## src/rtl/filter_pkg.sv

```systemverilog
// Shared constants and types for the averaging noise filter control block.
package filter_pkg;

  // Sample width, window length and its log2 (address width / scaling shift).
  localparam int DATA_W     = 24;
  localparam int DEPTH      = 8;
  localparam int LOG2_DEPTH = 3;

  // Accumulator carries LOG2_DEPTH guard bits above the sample width.
  localparam int ACC_W = DATA_W + LOG2_DEPTH;

  // Index of the last slot in the window; reaching it while filling
  // completes the window.
  localparam logic [LOG2_DEPTH-1:0] LAST_IDX = LOG2_DEPTH'(DEPTH - 1);

  typedef enum logic {
    FILL   = 1'b0,
    STEADY = 1'b1
  } state_t;

  typedef logic signed [DATA_W-1:0] sample_t;
  typedef logic signed [ACC_W-1:0]  acc_t;

  // Widen a sample to accumulator width, preserving sign.
  function automatic acc_t sext_acc(input sample_t s);
    return {{LOG2_DEPTH{s[DATA_W-1]}}, s};
  endfunction

endpackage

```

## src/rtl/filter_ctrl.sv

```systemverilog
// Control and accumulate half of the moving-average noise filter.
// Drives the sample buffer (addresses, strobes, full flag, pre-scaled data),
// keeps a running sum of the last DEPTH scaled samples and presents one
// average per accepted input through a single-entry output register.
module filter_ctrl
  import filter_pkg::*;
(
  input  logic                  clk,
  input  logic                  reset_n,
  input  logic                  in_valid,
  input  logic [DATA_W-1:0]     in_data,
  output logic                  in_ready,
  output logic                  out_valid,
  input  logic                  out_ready,
  output logic [DATA_W-1:0]     out_data,
  output logic                  buf_read,
  output logic                  buf_write,
  output logic                  buf_full,
  output logic [LOG2_DEPTH-1:0] buf_read_addr,
  output logic [LOG2_DEPTH-1:0] buf_write_addr,
  output logic [DATA_W-1:0]     buf_writedata,
  input  logic [DATA_W-1:0]     buf_out
);

  state_t                state_reg, state_next;
  logic [LOG2_DEPTH-1:0] count_reg, count_next;
  logic [LOG2_DEPTH-1:0] wr_ptr_reg, wr_ptr_next;
  acc_t                  acc_reg, acc_next;
  logic                  out_valid_reg, out_valid_next;
  sample_t               out_data_reg, out_data_next;

  sample_t scaled;
  sample_t oldest;
  logic    accept;

  // Each stored sample is pre-divided by DEPTH so the window sum is the mean.
  assign scaled = sample_t'($signed(in_data) >>> LOG2_DEPTH);
  assign oldest = sample_t'(buf_out);

  // The output register can take a new average when empty or being drained;
  // held low in reset so nothing is considered accepted then.
  assign in_ready = reset_n & (~out_valid_reg | out_ready);
  assign accept   = in_valid & in_ready;

  // The oldest entry lives in the slot about to be overwritten.
  assign buf_write_addr = wr_ptr_reg;
  assign buf_read_addr  = wr_ptr_reg;
  assign buf_writedata  = scaled;
  assign buf_full       = (state_reg == STEADY);
  assign buf_write      = accept;
  assign buf_read       = accept & (state_reg == STEADY);

  assign out_valid = out_valid_reg;
  assign out_data  = out_data_reg;

  // Next-state, window bookkeeping and accumulator update.
  always_comb begin
    state_next     = state_reg;
    count_next     = count_reg;
    wr_ptr_next    = wr_ptr_reg;
    acc_next       = acc_reg;
    out_valid_next = out_valid_reg;
    out_data_next  = out_data_reg;

    if (accept) begin
      wr_ptr_next = wr_ptr_reg + LOG2_DEPTH'(1);
      unique case (state_reg)
        FILL: begin
          // Missing samples count as zero, so the output ramps up.
          acc_next   = acc_reg + sext_acc(scaled);
          count_next = count_reg + LOG2_DEPTH'(1);
          if (count_reg == LAST_IDX) begin
            state_next = STEADY;
          end
        end
        STEADY: begin
          // buf_out is the pre-write value of the slot being replaced.
          acc_next = acc_reg + sext_acc(scaled) - sext_acc(oldest);
        end
        default: begin
          state_next = FILL;
        end
      endcase
      out_valid_next = 1'b1;
      // A full window of scaled samples always fits DATA_W.
      out_data_next  = acc_next[DATA_W-1:0];
    end else if (out_ready) begin
      out_valid_next = 1'b0;
    end
  end

  // State register; reset discards the window and any pending output.
  always_ff @(posedge clk) begin
    if (!reset_n) begin
      state_reg     <= FILL;
      count_reg     <= '0;
      wr_ptr_reg    <= '0;
      acc_reg       <= '0;
      out_valid_reg <= 1'b0;
      out_data_reg  <= '0;
    end else begin
      state_reg     <= state_next;
      count_reg     <= count_next;
      wr_ptr_reg    <= wr_ptr_next;
      acc_reg       <= acc_next;
      out_valid_reg <= out_valid_next;
      out_data_reg  <= out_data_next;
    end
  end

endmodule
```

## config.mk

```make
export PLATFORM = ihp-sg13g2
export DESIGN_NAME = filter_ctrl
export DESIGN_NICKNAME = d
export VERILOG_FILES = /design/src/rtl/filter_pkg.sv /design/src/rtl/filter_ctrl.sv
export SDC_FILE = /design/constraint.sdc
export NUM_CORES = 1
export LEC_CHECK = 0
export ABC_CLOCK_PERIOD_IN_PS = 5800
export BUFFER_PORTS_ARGS = -buffer_cell sg13g2_buf_2
export CORE_MARGIN = 17
export CORE_UTILIZATION = 50
export CTS_CLUSTER_SIZE = 6
export DETAILED_ROUTE_END_ITERATION = 8
export PLACE_DENSITY = 0.69
export SETUP_SLACK_MARGIN = 0.3
export SLEW_MARGIN = 25
export SYNTH_ARGS = -nofsm -noshare
export SYNTH_HDL_FRONTEND = slang
export SYNTH_SLANG_ARGS = --single-unit
export TNS_END_PERCENT = 50
```

## constraint.sdc

```tcl
create_clock -name clk -period 5.8 [get_ports clk]
set_clock_uncertainty 0.2 [all_clocks]
set_input_delay 1.45 -clock clk [delete_from_list [all_inputs] [get_ports clk]]
set_output_delay 1.45 -clock clk [all_outputs]
set_load 0.01 [all_outputs]
```

==> results.py, run 1 <==
metrics = {
    "routing": {
        "via_per_inst": 6.22,
        "metal4_length_um": 684,
        "ant_nets": 0,
        "wl_metal3_um": 9080,
        "dr.first_iter.drc_count": 298,
        "wl_metal2_um": 11000,
        "highest_layer": "Metal4",
        "first_pass_iters": 4,
        "num_vias": 5862,
        "wire_per_inst_um": 22.0,
        "wl_um": 20800,
        "drc_errors": 0,
    },
    "synth": {
        "synth_mux_area_share_pct": 2.86,
        "synth-xor-area-share_pct": 12.4,
        "synth.top_cells.by_count": "101 x nor2_1, 96 x buf_1, 80 x nand2_1",
        "synth_cells": 855,
        "ys_warn_count": 1,
        "syn_area_per_cell_um2": 11.2,
        "yosysUniqueCellTypes": 37,
        "synth_area_um2": 9580,
        "synth_top_area_share_pct": 16.4,
        "synth-simple-area-share_pct": 39.1,
        "synth_flop_cell": "dfrbpq_1",
        "synth-compound-area-share_pct": 18.0,
        "synthTopCellsByArea": "dfrbpq_1 16%, xnor2_1 8.9%, nor2_1 7.6%",
        "synth_comb_area_leader": "simple AND/OR/NAND/NOR gates",
        "ys_seq_area_share_pct": 16.4,
        "synth.most_common_cell": "nor2_1",
        "synth-seq-cells": 32,
        "yosysTopAreaCell": "dfrbpq_1",
    },
    "floorplan": {
        "taps": 0,
        "die_area_um2": 29700,
        "die_y_um": 172,
        "die_x_um": 172,
        "initial_core_util_pct": 51.1,
        "num_io_pins": 111,
        "num_rows": 36,
        "core_um2": 18700,
    },
    "global_routing": {
        "track_usage_pct": 9.33,
        "antenna_found_initial": 0,
        "grt_start_max_net_pins": 9,
        "grt_pass1_vias": 5700,
        "grt_pass1_wl_um": 33400,
        "grt_overflow_total": 0,
    },
    "timing": {
        "setup_ws_ps": 683,
        "period_share_pct": 88.2,
        "setup_viol": 0,
        "rsz0062_at_grt": "false",
        "min_period_ps": 5120,
        "slew_headroom_pct": 82.4,
        "drv_slew": 0,
        "fin_hold_ws_ps": 125,
        "drv_fanout": 0,
        "finalHoldViolCount": 0,
        "setup_tns_ps": 0,
        "max_freq_mhz": 195,
        "worst_pin_slew_ps": 442,
    },
    "power_and_ir_drop": {
        "p_leak_nw": 542,
        "powerDensity_nw_per_um2": 97.7,
        "peakVddDrop_v": 0.00203,
    },
    "worst_setup_path": {
        "critPathSlowestCell": "nand4_1",
        "worst_ep_required_time_ps": 5700,
        "crit_buf_inv": 3,
        "cp_data_arrival_time_ps": 5020,
        "slowest_delay_ps": 270,
        "cp-end-kind": "register",
        "cp_cell_sequence": "buf_2 > buf_1 > nor2_2 > o21ai_1 > a221oi_1 > buf_2 > o21ai_1 > a21oi_1 > or3_1 > a21oi_1 > or3_1 > a21o_1 > a22oi_1 > nor4_1 > or4_1 > nand4_1 > nand4_1 > nand4_1 > nor3_1 > a221oi_1 > nand2b_1 > o21ai_1",
        "startpoint_type": "primary input",
        "crit_type": "in -> reg",
        "path_max_fanout": 6,
        "rrSetupSlack_ps": 1790,
        "path_delay_family": "simple AND/OR/NAND/NOR gates",
    },
    "clock_tree": {
        "cts.path.max_buffers": 2,
        "path_clk_slew_ps": 40,
        "cts_buffers": 9,
        "root_buffer": "buf_4",
        "clkSinkCount": 32,
        "htreeDepth": 3,
        "ctsHoldBuffers": 0,
        "cts_tree": "built",
        "clkLatencyLatePin_ps": 230,
    },
    "placement": {
        "placed_area_um2": 10200,
        "gp_congestion": 0.526,
        "portBuffers": 107,
        "dp_hpwl_um": 17000,
        "post-place-ws_ps": 210,
    },
    "run_status": {
        "status": "complete, no violations",
    },
    "finish": {
        "largest_reg_flops": 24,
        "multiInputGateArea_um2": 6940,
        "stdcell_area_um2": 10400,
        "fillers": 1203,
        "nNetsFinal": 997,
        "n_antenna_cell": 0,
        "drive_above_1_share_pct": 13.4,
        "ff_latch_area_um2": 1570,
        "area_growth_pct": 8.52,
    },
    "run": {
        "drv_cap": 0,
    },
    "min_path": {
        "hold_path.class": "reg -> reg",
    },
}
## per-layer routing
layer,vias to the layer above,global-route usage [%]
Metal3,161,14.7
Metal4,0,0
Metal5,-,0
Metal1,3081,-
Metal2,2620,23.5
## cell usage in the layout, fill, tap and decap left out, types with 4 or more instances in the layout
cell type / instances
xor2_1: 23
xnor2_1: 59
nand2_1: 80
or2_1: 18
and2_1: 30
and3_1: 6
nor3_1: 33
buf_4: 9
tiehi: 32
nor4_1: 17
nor2_1: 101
a21o_1: 20
o21ai_1: 49
or4_1: 10
nand2b_1: 13
inv_1: 42
nand3b_1: 12
nor2b_1: 14
buf_2: 111
nand4_1: 24
a22oi_1: 18
nand3_1: 38
dfrbpq_1: 32
and4_1: 4
mux2_1: 13
a221oi_1: 24
or3_1: 12
a21oi_1: 52
buf_1: 40
## final cells by class
type / instances / area share [%]
multi-input combinational: 677 / 66.8
timing repair buffer: 151 / 12.5
clock buffer: 9 / 1.26
inverter: 42 / 2.20
tie: 32 / 2.23
sequential: 32 / 15.1
## power breakdown
| part | switching, mW | total [mW] | internal [mW] |
|---|---|---|---|
| logic | 0.311 | 0.543 | 0.232 |
| clock network | 0.0583 | 0.115 | 0.0568 |
| registers | 0.0237 | 0.358 | 0.334 |
| total | 0.393 | 1.02 | 0.623 |
## through the flow
stage          power [mW]  utilization (%)  std cells
2_1_floorplan       0.785                -        886
4_1_cts              1.01             55.1        935
6_report             1.02             55.5        943
3_3_place_gp        0.875             54.4        926
3_5_place_dp        0.891             54.4        926
5_1_grt              1.09             55.5        943
## worst paths after layout
kind,start,end,cells after the start
setup / recovery,in_data[4],acc_reg[23],22
hold / removal,count_reg[2],buf_full,2
setup reg to reg,acc_reg[1],acc_reg[22],22
hold reg to reg,count_reg[2],buf_full,2
## repair_timing
| action | in CTS | in global routing |
|---|---|---|
| gates resized for setup | 0 | 0 |
| endpoints found under the setup margin | 0 | 2 |
| setup buffers | 0 | 8 |
## worst min-delay path, cell delays in order (launching register included)
cell and delay [ps]:
dfrbpq_1 190, nand4_1 50, a21oi_1 60
## logic make-up after synthesis
group	Yosys count
and+or+nand+nor	417
AOI/OAI and AO/OA	164
buffers and inverters	145
xor gates and xnor gates	82
DFF	32
muxes	14
other	1
Power figures use the tool's default switching activity.
==> run 2: changes to the inputs <==
MAX_ROUTING_LAYER = Metal4   (was default)
==> run 2 against run 1 <==
Via count is 0.20% higher. First-iteration DRC count is 22% higher. Die area unchanged. Final cell count is the same. Non-clock buffer count unchanged. Sequential cell count is the same. Global-route usage is 3.6 points higher. Utilization stayed put. Worst setup slack lost 38 ps. Hold slack better by 1.1 ps. Count of clock-buffer cells in the layout stayed put. Sequential power is essentially flat.
==> results.py, run 2 (synthesis results as in run 1) <==
metrics = {
    "worst_setup_path": {
        "path_max_fanout": 6,
        "reg2reg_from": "acc_reg[1]",
        "crit_type": "in -> reg",
        "cp-startpoint": "in_data[4]",
        "cp_data_arrival_time_ps": 5060,
        "cp-end-kind": "register",
        "worst_ep_required_time_ps": 5700,
        "startpoint_type": "primary input",
    },
    "routing": {
        "num_vias": 5874,
        "wire_per_inst_um": 22.0,
        "via_per_inst": 6.23,
        "drc_errors": 0,
        "dr.first_iter.drc_count": 363,
        "wl_um": 20800,
        "first_pass_iters": 5,
        "ant_nets": 0,
    },
    "power_and_ir_drop": {
        "p_int_uw": 623,
        "clkPwrFrac_pct": 11.3,
        "peakVddDrop_v": 0.00201,
        "switchingPower_uw": 393,
        "pwr-share-seq_pct": 35.2,
        "sw_frac_of_total_pct": 38.7,
        "powerDensity_nw_per_um2": 97.8,
        "p_leak_nw": 542,
        "comb_power_share_pct": 53.4,
    },
    "timing": {
        "worst_pin_slew_ps": 458,
        "min_period_ps": 5160,
        "drv_slew": 0,
        "rsz0062_at_grt": "false",
        "setup_tns_ps": 0,
        "setup_ws_ps": 645,
        "max_freq_mhz": 194,
        "drv_fanout": 0,
        "slew_headroom_pct": 81.7,
        "finalHoldViolCount": 0,
        "period_share_pct": 88.9,
        "setup_viol": 0,
    },
    "clock_tree": {
        "path_clk_slew_ps": 40,
        "cts.path.max_buffers": 2,
        "cts_tree": "built",
        "htreeDepth": 3,
        "cts_buffers": 9,
        "postCtsResizedCells": 0,
        "root_buffer": "buf_4",
        "ctsHoldBuffers": 0,
        "cts_setup_buffers": 0,
        "clkSinkCount": 32,
        "clkLatencyLatePin_ps": 230,
    },
    "global_routing": {
        "antenna_found_initial": 0,
        "track_usage_pct": 12.9,
        "grt_overflow_total": 0,
        "grt_start_max_net_pins": 9,
        "grt_pass1_vias": 5728,
        "grt_pass1_wl_um": 33400,
    },
    "finish": {
        "mostFrequentLayoutCells": "111 x buf_2, 101 x nor2_1, 80 x nand2_1",
        "drive_above_1_share_pct": 13.4,
        "fin_cells": 943,
        "n_antenna_cell": 0,
        "utilization_pct": 55.5,
        "mostFrequentLayoutCell": "buf_2",
        "nNetsFinal": 997,
        "area_growth_pct": 8.52,
        "largest_reg_flops": 24,
    },
    "placement": {
        "post-place-ws_ps": 210,
        "gp_congestion": 0.656,
        "portBuffers": 107,
        "dp_hpwl_um": 17000,
        "placed_cells": 926,
    },
    "floorplan": {
        "die_area_um2": 29700,
        "num_io_pins": 111,
        "initial_core_util_pct": 51.1,
        "taps": 0,
        "die_y_um": 172,
        "die_x_um": 172,
        "num_rows": 36,
        "core_um2": 18700,
    },
    "min_path": {
        "hold_path.class": "reg -> reg",
        "min_from": "count_reg[2]",
    },
    "run_status": {
        "status": "complete, no violations",
    },
    "run": {
        "drv_cap": 0,
    },
}
run 2: worst paths after layout:
check,end,slack [ps],depth (start not counted)
setup / recovery,acc_reg[23],640,23
hold / removal,buf_full,130,2
setup reg to reg,acc_reg[23],1770,21
hold reg to reg,buf_full,130,2
run 2: per-stage QoR:
| step | power (mW) | instance area [um^2] | hold slack [ps] |
|---|---|---|---|
| floorplan | 0.785 | 9810 | 104 |
| global placement | 0.875 | 10200 | 115 |
| detailed placement | 0.891 | 10200 | 121 |
| CTS | 1.01 | 10300 | 126 |
| global route | 1.09 | 10400 | 143 |
| finish | 1.02 | 10400 | 126 |
run 2: layout make-up:
class | count | area [um^2]
Tie cell | 32 | 232
Inverter | 42 | 229
Multi-Input combinational cell | 677 | 6940
Sequential cell | 32 | 1570
Fill cell | 1203 | 8350
Clock buffer | 9 | 131
Timing Repair Buffer | 151 | 1300
run 2: layer usage:
metal	routed length (um)	global-route usage (%)
Metal2	11000	23.5
Metal3	9060	14.7
Metal4	713	0
Metal5	0	-
run 2: critical path, stage by stage:
cell	delay [ps]
buf_2	80
buf_1	150
nor2_2	70
o21ai_1	160
a221oi_1	130
buf_2	130
o21ai_1	170
a221oi_1	130
buf_1	150
nor3_1	140
o21ai_1	130
a221oi_1	190
buf_1	170
nor4_1	70
or4_1	220
nor4_1	390
nor3_1	120
o21ai_1	120
nand4_1	270
nor3_1	250
a221oi_1	140
nand2b_1	120
o21ai_1	90
run 2: power groups by stage:
stage               clock network [mW]  registers, mW  logic, mW
floorplan                            0          0.353      0.432
global placement                     0          0.360      0.515
detailed placement                   0          0.362      0.530
CTS                              0.120          0.358      0.532
global route                     0.129          0.362      0.603
finish                           0.115          0.358      0.543
